==> src/rtl/fetch_exc_pkg.sv <==
// Shared definitions for the fetch-stage exception unit.
//   - RISC-V instruction exception cause codes used by the fetch stage
//   - fetch_exc_state_e : state of the pending-exception FSM
package fetch_exc_pkg;

  localparam int EXC_INSTR_MISALIGN     = 0;
  localparam int EXC_INSTR_ACCESS_FAULT = 1;
  localparam int EXC_INST_PAGE_FAULT    = 12;
  localparam int EXC_NONE               = 14;

  typedef enum logic [1:0] {
    IDLE       = 2'd0,
    PEND       = 2'd1,
    WAIT_REDIR = 2'd2
  } fetch_exc_state_e;

endpackage

==> src/rtl/m_fetch_exc_prio.sv <==
// Combinational cause priority encoder for fetch exceptions.
// Priority, highest first: page fault > access fault > misaligned PC.
// Ports:
//   misalign     in   1           PC is not aligned to IALIGN
//   access_fault in   1           instruction access fault
//   page_fault   in   1           instruction page fault
//   valid        out  1           at least one cause is present
//   code         out  EXC_CODE_W  winning cause code, EXC_NONE if none
module m_fetch_exc_prio
  import fetch_exc_pkg::*;
#(
  parameter int EXC_CODE_W = 4
) (
  input  logic                  misalign,
  input  logic                  access_fault,
  input  logic                  page_fault,
  output logic                  valid,
  output logic [EXC_CODE_W-1:0] code
);

  always_comb begin
    valid = misalign | access_fault | page_fault;
    code  = EXC_CODE_W'(EXC_NONE);
    if (page_fault) begin
      code = EXC_CODE_W'(EXC_INST_PAGE_FAULT);
    end else if (access_fault) begin
      code = EXC_CODE_W'(EXC_INSTR_ACCESS_FAULT);
    end else if (misalign) begin
      code = EXC_CODE_W'(EXC_INSTR_MISALIGN);
    end
  end

endmodule

==> src/rtl/m_fetch_exc_unit.sv <==
// Fetch-stage exception generator between the MMU/IF stage and the CSR trap
// logic. Detects misaligned PC, instruction page fault and (when the macro
// FETCH_ACCESS_FAULT_EN is defined) instruction access fault, holds one
// pending exception across IF stalls until acked, then stays quiet until the
// trap redirect flushes the pipe. Counts raised exceptions (saturating).
//
// Handshake: exc_req_o is held high with code/tval frozen while an exception
// is pending; it is consumed only in a cycle where exc_ack_i=1 and
// if_stall=0. An ack during a stall is dropped and must be re-issued. Any
// flush (csr/exe redirect or WFI) drops a pending exception without an ack.
//
// Ports:
//   clk, rst        clock (rising edge), async active-high reset
//   pc              fetch PC
//   fetch_valid     pc/fault inputs valid this cycle
//   csr_new_pc_req, exe_new_pc_req, wfi_req   flush sources
//   if_stall        IF stalled; pending exception holds
//   i_page_fault    MMU page fault for pc
//   i_access_fault  access fault (ignored unless FETCH_ACCESS_FAULT_EN)
//   exc_ack_i       downstream consumed the exception
//   exc_req_o       exception pending
//   exc_code_o      cause code, EXC_NONE when nothing pending
//   exc_tval_o      faulting PC, 0 when nothing pending
//   exc_cnt_o       saturating count of raised exceptions
//   fsm_state       current FSM state (debug)
module m_fetch_exc_unit
  import fetch_exc_pkg::*;
#(
  parameter int XLEN       = 32,
  parameter int IALIGN     = 32,
  parameter int EXC_CODE_W = 4,
  parameter int CNT_W      = 8
) (
  input  logic                  clk,
  input  logic                  rst,
  input  logic [XLEN-1:0]       pc,
  input  logic                  fetch_valid,
  input  logic                  csr_new_pc_req,
  input  logic                  exe_new_pc_req,
  input  logic                  wfi_req,
  input  logic                  if_stall,
  input  logic                  i_page_fault,
  input  logic                  i_access_fault,
  input  logic                  exc_ack_i,
  output logic                  exc_req_o,
  output logic [EXC_CODE_W-1:0] exc_code_o,
  output logic [XLEN-1:0]       exc_tval_o,
  output logic [CNT_W-1:0]      exc_cnt_o,
  output fetch_exc_state_e      fsm_state
);

  fetch_exc_state_e      state_q, state_d;
  logic [EXC_CODE_W-1:0] code_q, code_d;
  logic [XLEN-1:0]       tval_q, tval_d;
  logic [CNT_W-1:0]      cnt_q, cnt_d;

  logic                  flush;
  logic                  misalign;
  logic                  access_fault;
  logic                  cause_valid;
  logic [EXC_CODE_W-1:0] cause_code;

  assign flush    = csr_new_pc_req | exe_new_pc_req | wfi_req;
  // With compressed instructions only bit 0 must be clear.
  assign misalign = (IALIGN == 16) ? pc[0] : (pc[1] | pc[0]);

`ifdef FETCH_ACCESS_FAULT_EN
  assign access_fault = i_access_fault;
`else
  logic unused_access_fault;
  assign unused_access_fault = i_access_fault;
  assign access_fault        = 1'b0;
`endif

  m_fetch_exc_prio #(
    .EXC_CODE_W(EXC_CODE_W)
  ) u_prio (
    .misalign    (misalign),
    .access_fault(access_fault),
    .page_fault  (i_page_fault),
    .valid       (cause_valid),
    .code        (cause_code)
  );

  always_ff @(posedge clk or posedge rst) begin
    if (rst) begin
      state_q <= IDLE;
      code_q  <= EXC_CODE_W'(EXC_NONE);
      tval_q  <= '0;
      cnt_q   <= '0;
    end else begin
      state_q <= state_d;
      code_q  <= code_d;
      tval_q  <= tval_d;
      cnt_q   <= cnt_d;
    end
  end

  always_comb begin
    state_d = state_q;
    code_d  = code_q;
    tval_d  = tval_q;
    cnt_d   = cnt_q;
    case (state_q)
      IDLE: begin
        // A flush in the same cycle wins over a fault: that PC is discarded.
        if (!flush && fetch_valid && cause_valid) begin
          state_d = PEND;
          code_d  = cause_code;
          tval_d  = pc;
          if (cnt_q != '1) cnt_d = cnt_q + CNT_W'(1);
        end
      end
      PEND: begin
        if (flush || (exc_ack_i && !if_stall)) begin
          state_d = flush ? IDLE : WAIT_REDIR;
          code_d  = EXC_CODE_W'(EXC_NONE);
          tval_d  = '0;
        end
      end
      WAIT_REDIR: begin
        if (flush) state_d = IDLE;
      end
      default: begin
        state_d = IDLE;
        code_d  = EXC_CODE_W'(EXC_NONE);
        tval_d  = '0;
      end
    endcase
  end

  assign exc_req_o  = (state_q == PEND);
  assign exc_code_o = code_q;
  assign exc_tval_o = tval_q;
  assign exc_cnt_o  = cnt_q;
  assign fsm_state  = state_q;

endmodule

==> config.mk <==
export PLATFORM = asap7
export DESIGN_NAME = m_fetch_exc_unit
export DESIGN_NICKNAME = d
export VERILOG_FILES = /design/src/rtl/fetch_exc_pkg.sv /design/src/rtl/m_fetch_exc_prio.sv /design/src/rtl/m_fetch_exc_unit.sv
export SDC_FILE = /design/constraint.sdc
export NUM_CORES = 1
export LEC_CHECK = 0
export ABC_AREA = 0
export BUFFER_PORTS_ARGS = -buffer_cell BUFx3_ASAP7_75t_R
export CORE_AREA = 2.5 2.5 10.3 10.5
export CORNER = BC
export CTS_BUF_LIST = BUFx4_ASAP7_75t_R
export DETAILED_ROUTE_END_ITERATION = 12
export DIE_AREA = 0 0 12.8 13
export GPL_TIMING_DRIVEN = 0
export PLACE_DENSITY_LB_ADDON = 0.25
export SYNTH_ARGS = -nofsm -noshare
export SYNTH_HDL_FRONTEND = slang
export SYNTH_HIERARCHICAL = 1
export SYNTH_MINIMUM_KEEP_SIZE = 0
export SYNTH_SLANG_ARGS = --single-unit
==> constraint.sdc <==
# times in ps, capacitances in fF
create_clock -name clk -period 230 [get_ports clk]
set_input_delay 34.5 -clock clk [delete_from_list [all_inputs] [get_ports clk]]
set_output_delay 34.5 -clock clk [all_outputs]
set_load 5 [all_outputs]
==> results of run 1 <==
[metal layers]
metal  routed length, um  global-route usage (%)  share of wire [%]  vias up
M5                    78                    3.13                 10        4
M3                   331                    9.67                 44      147
M1                     -                       -                  -      886
M6                     0                       0                  0        0
M2                   230                    9.66                 31     1184
M7                     0                       0                  0        -
M4                   108                    4.58                 14       58
[report_power, final]
group / leakage (uW) / switching, uW / total (uW) / internal [uW]
sequential: 0.00502 / 26.8 / 317 / 290
combinational: 0.0151 / 173 / 313 / 139
clock: 0.000571 / 99.0 / 167 / 67.6
[kinds of logic (layout without fill, tap and decap cells)]
logic type / count (synthesis) / count (layout)
XOR/XNOR: 5 / 5
buffers and inverters: 63 / 177
flip-flops: 46 / 46
other: 2 / 49
AND/OR/NAND/NOR: 24 / 24
AO/OA/AOI/OAI: 45 / 45
[how the worst min path moves through the flow]
| stage | slack [ps] | cells after the start | start | end |
|---|---|---|---|---|
| floorplan | 36 | 1 | pc[0] | exc_tval_o[0] |
| global placement | 38 | 1 | exc_code_o[3] | exc_code_o[3] |
| detailed placement | 38 | 1 | exc_code_o[2] | exc_code_o[2] |
| CTS | 0.02 | 2 | pc[15] | exc_tval_o[15] |
| global route | 0.3 | 2 | pc[26] | exc_tval_o[26] |
| finish | 2 | 2 | pc[26] | exc_tval_o[26] |
[placed cells by master, fill, tap and decap left out, types with 3 or more instances in the layout]
| master | Yosys | layout |
|---|---|---|
| BUFx4 | 0 | 6 |
| INVx1 | 51 | 51 |
| DFFASRHQNx1 | 46 | 46 |
| BUFx3 | 1 | 88 |
| AO22x1 | 10 | 10 |
| OR3x1 | 3 | 3 |
| AO32x1 | 23 | 23 |
| AOI22x1 | 3 | 3 |
| BUFx6f | 3 | 4 |
| XNOR2x2 | 3 | 3 |
| TIEHIx1 | 1 | 46 |
| OR4x1 | 4 | 4 |
| NOR2x1 | 3 | 3 |
| AND2x2 | 5 | 5 |
| OAI21x1 | 4 | 4 |
| BUFx2 | 6 | 23 |
| TIELOx1 | 1 | 3 |
[registers in the layout, summed over array words and instances (netlist names)]
signal and cells:
exc_cnt_o 8, exc_code_o 4, exc_tval_o 32, fsm_state 2
[cell type report]
type,count,area share [%]
tie,49,4.95
inverter,53,5.59
clock buffer,6,1.41
buffer,10,2.22
timing repair buffer,106,21.4
clock inverter,2,0.370
multi-input combinational,74,20.1
tap,56,3.77
sequential,46,40.3
[stage by stage]
step	area, um^2	hold slack (ps)	power, uW	worst slack (ps)
floorplan	31.7	36.4	513	50.5
global placement	40.9	38.2	628	30.8
CTS	41.8	0.0202	796	45.7
finish	43.3	2.33	796	45.8
detailed placement	40.9	38.5	631	30.3
global route	43.3	0.276	825	40.5
==> impl_metrics.env, run 1 <==
export IMPL_yosys_warnings=33
export IMPL_nets=387
export IMPL_reg2reg_capture_point="exc_tval_o[5]"
export IMPL_drt_antenna_violating_nets=0
export IMPL_ctsHoldBuffers=2
export IMPL_start_util_pct=50.7
export IMPL_worstRegToRegCells=4
export IMPL_crit_chain="AND4x2 -> AND2x2 -> BUFx2 -> AO22x1"
export IMPL_final_max_tran_viols=0
export IMPL_ctsHtreeMaxLevel=2
export IMPL_finish_cell_count_without_fillers=402
export IMPL_tightest_slew_ps=89.4
export IMPL_yosys_most_used_dff="DFFASRHQNx1"
export IMPL_cp_data_arrival_time_ps=214
export IMPL_post_dp_hpwl_um=596
export IMPL_cp_data_required_time_ps=260
export IMPL_path_depth=4
export IMPL_crit_end="exc_tval_o[5]"
export IMPL_crit_fanout=10
export IMPL_synth_ff_latch_count=46
export IMPL_critPathBufInv=1
export IMPL_setup_violations_final=0
export IMPL_outcome="complete, no violations"
export IMPL_placed_cells=375
export IMPL_layout_drive_gt1_share_pct=41.3
export IMPL_min_path_type="primary input to flop"
export IMPL_setup_repair_after_global_routing_missed_its_margin="false"
export IMPL_period_needed_ps=184
export IMPL_synth_largest_area_cell="DFFASRHQNx1"
export IMPL_numClockSinks=46
export IMPL_core_area_um2=58.4
export IMPL_routed_via_count=2279
export IMPL_die_area_um2=166
export IMPL_yosys_area_top_type_share_pct=58.9
export IMPL_critPathLaunch="fsm_state[1]"
export IMPL_synth_area_um2=29.6
export IMPL_cts_buffer_depth=2
export IMPL_area_growth_syn_to_layout_pct=46.4
export IMPL_worst_r2r_setup_slack_ps=46
export IMPL_max_clock_freq_mhz=5430
export IMPL_grt_first_pass_wirelength_um=1150
export IMPL_reg2reg_from="fsm_state[1]"
export IMPL_cts_setup_buffers=0
export IMPL_synth_area_top_cells="DFFASRHQNx1, AO32x1, INVx1"
export IMPL_register_area_um2=17.4
export IMPL_synth_seq_area_share_pct=58.9
export IMPL_clk_root_buf="BUFx4"
export IMPL_drc=0
export IMPL_timing_clock_skew_ps=2.23
export IMPL_final_min_period_over_clock_period_pct=80.1
export IMPL_post_synth_fa_ha_maj_area_fraction_pct=0
export IMPL_worst_slew_margin_rel_pct=72.0
export IMPL_clkSlewWorstSetupHoldPaths_ps=20
export IMPL_routabilityCongestion=0.533
export IMPL_finalCoreUtilization_pct=74.2
export IMPL_fillCellCount=310
export IMPL_place_port_buffers=87
export IMPL_routed_wl_um=748
export IMPL_slowest_cell_on_the_critical_path="DFFASRHQNx1"
export IMPL_drtIter0Drc=65
export IMPL_io_pins=89
export IMPL_async_reset_ff_share_pct=100
export IMPL_timing_worst_setup_path_type="flop to flop"
export IMPL_cts_repair_resized=0
export IMPL_setup_total_negative_slack_ps=0
export IMPL_post_synth_num_cell_types=30
export IMPL_synth_compound_gate_area_share_pct=18.4
export IMPL_yosysMostFrequentCell="INVx1"
export IMPL_cell_row_count=28
export IMPL_crit_path_end_kind="flop"
export IMPL_worstSkewPairLatency_ps=42
export IMPL_cts_tree="done"
export IMPL_via_count_of_the_first_global_routing_pass=2205
export IMPL_largest_net_degree_at_the_start_of_global_routing=47
export IMPL_critical_path_max_stage_delay_ps=60
export IMPL_tritoncts_num_buffers=5
export IMPL_diodes=0
export IMPL_powerDensity_mw_per_mm2=18400
export IMPL_synth_xor_area_share_pct=2.81
export IMPL_crit_family="simple AND/OR/NAND/NOR gates"
export IMPL_ir_worst_vdd_mv=4.59
export IMPL_multi_input_comb_area_um2=8.69
export IMPL_synthSimpleGateAreaFrac_pct=8.18
export IMPL_synth_comb_area_leader="compound AO/OA/AOI/OAI gates"
export IMPL_maxCapViolations=0
export IMPL_synth_cells=185
export IMPL_postSynthAreaPerCell_um2=0.160
export IMPL_synth_cells_most_frequent="INVx1, DFFASRHQNx1, AO32x1"
export IMPL_detail_route_vias_per_cell=5.67
export IMPL_die_width_um=12.8
export IMPL_grt_overflow_total=0
export IMPL_static_leakage_power_uw=0.0207
export IMPL_die_height_um=13
export IMPL_detail_route_wl_per_cell_um=1.86
export IMPL_worst_setup_path_start_kind="flop"
export IMPL_timing_final_hold_violations=0
export IMPL_drt_pre_antenna_iters=2
export IMPL_gr_usage_all_layers_pct=5.43
No activity file was read; power rests on OpenSTA's default activity.
==> inputs of run 2 (changes only) <==
==> constraint.sdc (replaced) <==
# times in ps, capacitances in fF
create_clock -name clk -period 190 [get_ports clk]
set_input_delay 28.5 -clock clk [delete_from_list [all_inputs] [get_ports clk]]
set_output_delay 28.5 -clock clk [all_outputs]
set_load 5 [all_outputs]
==> run 2 against run 1 <==
Effect of this change:
- wire length up 3.6%
- worst setup slack worse by 40 ps
- final cell count up 4.0%
- sequential cell count did not move
- core utilization is 2.1 points higher
- sequential power rose by 21%
- sequential share of layout area shrank 1.1 points
- design area up 2.8%
- total power rose by 22%
- die area did not move
- fmax fell by 0.18%
- critical path type unchanged
- critical endpoint unchanged
==> impl_metrics.env, run 2 (synthesis gave the netlist of run 1 again) <==
export IMPL_ctsHtreeMaxLevel=2
export IMPL_timing_worst_setup_path_type="flop to flop"
export IMPL_numClockSinks=46
export IMPL_tightest_slew_ps=70.3
export IMPL_critPathLaunch="fsm_state[1]"
export IMPL_netsw_uw=365
export IMPL_min_path_type="primary input to flop"
export IMPL_final_setup_margin_ps=5.46
export IMPL_crit_path_end_kind="flop"
export IMPL_layout_cells_most_common="BUFx3"
export IMPL_cp_data_arrival_time_ps=214
export IMPL_share_seq_of_total_power_pct=39.5
export IMPL_instance_count_along_the_most_critical_hold_path=3
export IMPL_largest_net_degree_at_the_start_of_global_routing=47
export IMPL_grt_first_pass_wirelength_um=1230
export IMPL_tritoncts_num_buffers=5
export IMPL_grt_util_m2_pct=10.1
export IMPL_clk_root_buf="BUFx4"
export IMPL_globalRoute_busiestLayer="M3"
export IMPL_largest_register_ffs=32
export IMPL_area_growth_syn_to_layout_pct=50.5
export IMPL_layout_drive_gt1_share_pct=43.9
export IMPL_via_count_of_the_first_global_routing_pass=2383
export IMPL_worst_slew_margin_rel_pct=78.0
export IMPL_post_dp_hpwl_um=596
export IMPL_gr_usage_all_layers_pct=5.78
export IMPL_cell_row_count=28
export IMPL_placement_setup_worst_slack_ps=-3.69
export IMPL_worstRegToRegCells=4
export IMPL_internal_power_uw=607
export IMPL_die_area_um2=166
export IMPL_die_width_um=12.8
export IMPL_cts_repair_resized=0
export IMPL_timing_final_hold_violations=0
export IMPL_nets=403
export IMPL_combinationalPowerShare_pct=39.8
export IMPL_routed_wl_um=775
export IMPL_finish_cell_count_without_fillers=418
export IMPL_routabilityCongestion=0.533
export IMPL_maxCapViolations=0
export IMPL_globalRoutem4Util_pct=3.98
export IMPL_setup_repair_after_global_routing_missed_its_margin="false"
export IMPL_drtIter0Drc=58
export IMPL_setup_violations_final=0
export IMPL_drt_antenna_violating_nets=0
export IMPL_worst_r2r_setup_slack_ps=5
export IMPL_crit_end="exc_tval_o[5]"
export IMPL_die_height_um=13
export IMPL_cp_data_required_time_ps=220
export IMPL_reg2reg_capture_point="exc_tval_o[5]"
export IMPL_powerDensity_mw_per_mm2=21800
export IMPL_leading_cell_types_in_the_layout_fill_and_taps_excluded="BUFx3, INVx1, DFFASRHQNx1, TIEHIx1, BUFx2"
export IMPL_cts_buffer_depth=2
export IMPL_reg2reg_from="fsm_state[1]"
export IMPL_static_leakage_power_uw=0.0214
export IMPL_start_util_pct=50.7
export IMPL_period_needed_ps=185
export IMPL_drc=0
export IMPL_detail_route_vias_per_cell=5.65
export IMPL_io_pins=89
export IMPL_diodes=0
export IMPL_grt_overflow_total=0
export IMPL_clockPowerShare_pct=20.8
export IMPL_sw_frac_of_total_pct=37.5
export IMPL_timing_clock_skew_ps=2.25
export IMPL_cts_tree="done"
export IMPL_drt_pre_antenna_iters=2
export IMPL_worstSkewPairLatency_ps=42
export IMPL_final_max_tran_viols=0
export IMPL_crit_fanout=10
export IMPL_place_port_buffers=87
export IMPL_routed_via_count=2363
export IMPL_setup_total_negative_slack_ps=0
export IMPL_placed_cells=375
export IMPL_final_min_period_over_clock_period_pct=97.1
export IMPL_max_clock_freq_mhz=5420
export IMPL_detail_route_wl_per_cell_um=1.85
export IMPL_ir_worst_vdd_mv=4.92
export IMPL_clkSlewWorstSetupHoldPaths_ps=19
export IMPL_m3_usage_pct=11.4
export IMPL_outcome="complete, no violations"
export IMPL_core_area_um2=58.4
export IMPL_worst_setup_path_start_kind="flop"
==> run 2: cell count changes in the layout (fill, tap and decap cells not counted), sizes merged <==
cell / delta
BUF: +16
==> run 2: stage by stage <==
step	instance area, um^2	total power [uW]	util [%]	hold slack [ps]
6_report	44.5	972	76.3	6.31
5_1_grt	44.5	1010	76.3	4.63
4_1_cts	44.0	978	75.4	6.01
3_5_place_dp	40.9	764	70.1	38.5
3_3_place_gp	40.9	761	70.1	38.2
2_1_floorplan	31.7	621	-	30.4
==> run 2: timing repair <==
item | in CTS | in global routing
hold buffers | 32 | 1
endpoints found under the hold margin | 32 | 6
setup buffers | 0 | 0
==> run 2: worst min path at each step <==
stage	slack, ps	endpoint	start
final	6	exc_tval_o[16]	pc[16]
after global routing	5	exc_tval_o[2]	pc[2]
after CTS	6	exc_tval_o[15]	pc[15]
after detailed placement	38	exc_code_o[2]	exc_code_o[2]
after global placement	38	exc_code_o[3]	exc_code_o[3]
after floorplan	30	exc_tval_o[0]	pc[0]
==> run 2: per-layer routing <==
metal / wire length [um] / vias up / share of wire [%]
M1: - / 918 / -
M2: 236 / 1247 / 30
M3: 367 / 139 / 47
M4: 101 / 59 / 13
M5: 70 / 0 / 9.0
M6: 0 / 0 / 0
M7: 0 / - / 0
==> run 2: power by group through the flow <==
stage / registers [uW] / clock network, uW / logic (uW)
5_1_grt: 387 / 214 / 406
6_report: 383 / 202 / 387
3_5_place_dp: 392 / 0 / 372
2_1_floorplan: 388 / 0 / 233
3_3_place_gp: 392 / 0 / 369
4_1_cts: 384 / 206 / 388
==> run 2: worst max-delay path, stage by stage, from the launching register on <==
cell and delay (ps):
DFFASRHQNx1 60, AND4x2 43, AND2x2 23, BUFx2 24
AO22x1 19
==> run 2: cell type report <==
| class | count | area, um^2 |
|---|---|---|
| fill | 294 | 13.8 |
| timing repair buffer | 122 | 10.5 |
| tap | 56 | 1.63 |
| buffer | 10 | 0.962 |
| tie | 49 | 2.14 |
| clock inverter | 2 | 0.160 |
| sequential | 46 | 17.4 |
| clock buffer | 6 | 0.612 |
| inverter | 53 | 2.42 |
| multi-input combinational | 74 | 8.69 |
==> inputs of run 3 (changes only) <==
--- a/config.mk
+++ b/config.mk
@@ -5,13 +5,13 @@
 export SDC_FILE = /design/constraint.sdc
 export NUM_CORES = 1
 export LEC_CHECK = 0
-export ABC_AREA = 0
+export ABC_AREA = 1
 export BUFFER_PORTS_ARGS = -buffer_cell BUFx3_ASAP7_75t_R
-export CORE_AREA = 2.5 2.5 10.3 10.5
+export CORE_AREA = 2.5 2.5 11.3 11.5
 export CORNER = BC
 export CTS_BUF_LIST = BUFx4_ASAP7_75t_R
 export DETAILED_ROUTE_END_ITERATION = 12
-export DIE_AREA = 0 0 12.8 13
+export DIE_AREA = 0 0 13.8 14
 export GPL_TIMING_DRIVEN = 0
 export PLACE_DENSITY_LB_ADDON = 0.25
 export SYNTH_ARGS = -nofsm -noshare
==> run 3 against run 2 <==
Effect of this change:
- sequential cell count did not move
- die area rose by 16%
- first-iteration DRC count fell by 40%
- final cell count rose by 30%
- sequential power rose by 59%
- clock power fell by 3%
- synthesized cell count rose by 55%
- critical path depth rose by 4
- area after synthesis rose by 37%
- total power rose to 2.5 times the previous value
- fmax rose by 0.63%
- clock-buffer cell count did not move
==> impl_metrics.env, run 3 <==
export IMPL_clkSlewWorstSetupHoldPaths_ps=20
export IMPL_start_util_pct=53.8
export IMPL_maxCapViolations=0
export IMPL_layout_cells_most_common="BUFx3"
export IMPL_timing_final_hold_violations=0
export IMPL_tritoncts_num_buffers=5
export IMPL_critPathBufInv=3
export IMPL_crit_family="flip-flops"
export IMPL_via_count_of_the_first_global_routing_pass=2987
export IMPL_slowest_cell_on_the_critical_path="DFFASRHQNx1"
export IMPL_grt_first_pass_wirelength_um=1540
export IMPL_timing_worst_setup_path_type="flop to flop"
export IMPL_yosys_area_top_type_share_pct=42.9
export IMPL_period_needed_ps=183
export IMPL_drc=0
export IMPL_drt_pre_antenna_iters=4
export IMPL_reg2reg_capture_point="exc_code_o[3]"
export IMPL_hold_path_startpoint="i_page_fault"
export IMPL_synth_seq_area_share_pct=42.9
export IMPL_layout_drive_gt1_share_pct=40.0
export IMPL_crit_fanout=10
export IMPL_async_reset_ff_share_pct=100
export IMPL_detail_route_vias_per_cell=5.66
export IMPL_min_to="exc_code_o[1]"
export IMPL_yosys_most_used_dff="DFFASRHQNx1"
export IMPL_ir_worst_vdd_mv=9.56
export IMPL_synth_cells_most_frequent="OAI21x1, INVx1, DFFASRHQNx1"
export IMPL_synth_area_top_cells="DFFASRHQNx1, OAI21x1, NAND2x1"
export IMPL_routed_wl_um=932
export IMPL_clk_root_buf="BUFx4"
export IMPL_final_min_period_over_clock_period_pct=96.5
export IMPL_largest_net_degree_at_the_start_of_global_routing=22
export IMPL_gr_usage_all_layers_pct=6.02
export IMPL_routabilityCongestion=0.523
export IMPL_min_path_type="primary input to flop"
export IMPL_largest_register_ffs=32
export IMPL_max_clock_freq_mhz=5450
export IMPL_static_leakage_power_uw=0.0302
export IMPL_critical_path_top_cell_by_count="NOR2x2"
export IMPL_ctsHtreeMaxLevel=2
export IMPL_post_synth_num_cell_types=24
export IMPL_crit_path_end_kind="flop"
export IMPL_yosysMostFrequentCell="OAI21x1"
export IMPL_cts_buffer_depth=2
export IMPL_die_height_um=14
export IMPL_worstRegToRegCells=8
export IMPL_cts_tree="done"
export IMPL_place_port_buffers=87
export IMPL_fillCellCount=412
export IMPL_worstSkewPairLatency_ps=43
export IMPL_tightest_slew_ps=60.0
export IMPL_worst_r2r_setup_slack_ps=7
export IMPL_fin_worst_hold_slack_ps=6.37
export IMPL_finalCoreUtilization_pct=76.0
export IMPL_area_growth_syn_to_layout_pct=41.3
export IMPL_die_area_um2=193
export IMPL_drtIter0Drc=35
export IMPL_leading_cell_types_in_the_layout_fill_and_taps_excluded="BUFx3, OAI21x1, INVx1, DFFASRHQNx1, TIEHIx1"
export IMPL_worst_setup_path_start_kind="flop"
export IMPL_critical_path_max_stage_delay_ps=54
export IMPL_die_width_um=13.8
export IMPL_numClockSinks=46
export IMPL_setup_violations_final=0
export IMPL_post_dp_hpwl_um=730
export IMPL_postSynthAreaPerCell_um2=0.142
export IMPL_routed_via_count=3069
export IMPL_cp_data_arrival_time_ps=213
export IMPL_diodes=0
export IMPL_io_pins=89
export IMPL_setup_repair_after_global_routing_missed_its_margin="false"
export IMPL_synth_cells=286
export IMPL_timing_clock_skew_ps=2.54
export IMPL_outcome="complete, no violations"
export IMPL_drt_antenna_violating_nets=0
export IMPL_synth_area_um2=40.7
export IMPL_synth_largest_area_cell="DFFASRHQNx1"
export IMPL_cp_data_required_time_ps=219
export IMPL_final_max_tran_viols=0
export IMPL_worst_slew_margin_rel_pct=81.3
export IMPL_synth_ff_latch_count=46
export IMPL_reg2reg_from="fsm_state[1]"
export IMPL_instance_count_along_the_most_critical_hold_path=4
export IMPL_core_area_um2=75.6
export IMPL_powerDensity_mw_per_mm2=42600
export IMPL_nets=519
export IMPL_detail_route_wl_per_cell_um=1.72
export IMPL_cell_row_count=32
export IMPL_grt_overflow_total=0
export IMPL_crit_chain="INVx3 -> NOR2x2 -> INVx2 -> NOR2x2 -> AOI21x1 -> NAND2x2 -> BUFx12f -> OAI21x1"
export IMPL_yosys_warnings=33
[run 3: cell types whose count changed in the layout (fill, tap and decap cells not counted), sizes merged, moves of 4 or more]
cell | before | now
BUF | 138 | 156
NAND2 | 1 | 41
NOR2 | 3 | 19
XNOR2 | 5 | 0
AO32 | 23 | 0
AO22 | 10 | 0
OR3 | 4 | 0
INV | 55 | 60
OAI21 | 4 | 85
XOR2 | 0 | 7
[run 3: power by group]
group | internal, uW | switching (uW) | total, uW
Clock | 79.3 | 117 | 196
Combinational | 626 | 1020 | 1640
Sequential | 553 | 56.9 | 610
Total | 1260 | 1190 | 2450
[run 3: worst max path at each step]
stage | from | end | slack (ps) | depth (start not counted)
after floorplan | fsm_state[1] | exc_code_o[2] | -8 | 8
after global placement | pc[1] | exc_tval_o[21] | -33 | 12
after detailed placement | pc[1] | exc_tval_o[8] | -34 | 12
after CTS | fsm_state[1] | exc_tval_o[8] | 2 | 6
after global routing | fsm_state[1] | exc_tval_o[25] | 0.4 | 8
final | fsm_state[1] | exc_code_o[3] | 7 | 8
[run 3: logic make-up (layout without fill, tap and decap cells)]
family / count (synthesis) / count (layout) / synth area share, %
AOI/OAI and AO/OA: 88 / 88 / 25.2
buffers and inverters: 72 / 216 / 10.8
and+or+nand+nor: 71 / 71 / 18.1
DFF: 46 / 46 / 42.9
xor gates and xnor gates: 7 / 7 / 2.76
other: 2 / 50 / 0.215
[run 3: cell type report]
type / count / area, um^2 / share of cell area, %
multi-input combinational: 166 / 18.8 / 32.7
sequential: 46 / 17.4 / 30.3
timing repair buffer: 136 / 11.9 / 20.8
inverter: 58 / 2.78 / 4.85
tie: 50 / 2.19 / 3.81
tap: 64 / 1.87 / 3.25
buffer: 14 / 1.72 / 2.99
clock buffer: 6 / 0.612 / 1.07
clock inverter: 2 / 0.117 / 0.203
[run 3: per-layer routing]
metal / track usage [%] / up-vias / routed length [um]
M1: - / 1211 / -
M2: 12.8 / 1625 / 316
M3: 11.8 / 182 / 456
M4: 2.64 / 51 / 102
M5: 2.23 / 0 / 56
M6: 0 / 0 / 0
M7: 0 / - / 0
[run 3: timing repair]
item                                   4_1_cts  5_1_grt
cloned                                       0        0
endpoints found under the hold margin       36        0
pin swaps                                    3        2
hold buffers                                33        0
resized for setup                            0        7
setup endpoints to repair                   34       35
setup buffers                                9        5
[run 3: stage by stage]
stage          setup slack (ps)  instance area, um^2  TNS (ps)  cells  power [uW]
3_5_place_dp              -33.8                 52.8     -1183    487        2190
6_report                   6.61                 57.5         0    542        2450
5_1_grt                   0.418                 57.5         0    542        2550
4_1_cts                    2.15                 56.9         0    537        2460
3_3_place_gp              -33.4                 52.3     -1180    485        2170
2_1_floorplan             -8.01                 42.8      -240    334        1810
[run 3: worst reg2reg max path, delay by kind of cell, from the launching register on]
kind | cells | stage delay [ps]
DFF | 1 | 54
AOI/OAI and AO/OA | 2 | 28
buffers and inverters | 3 | 45
and+or+nand+nor | 3 | 43
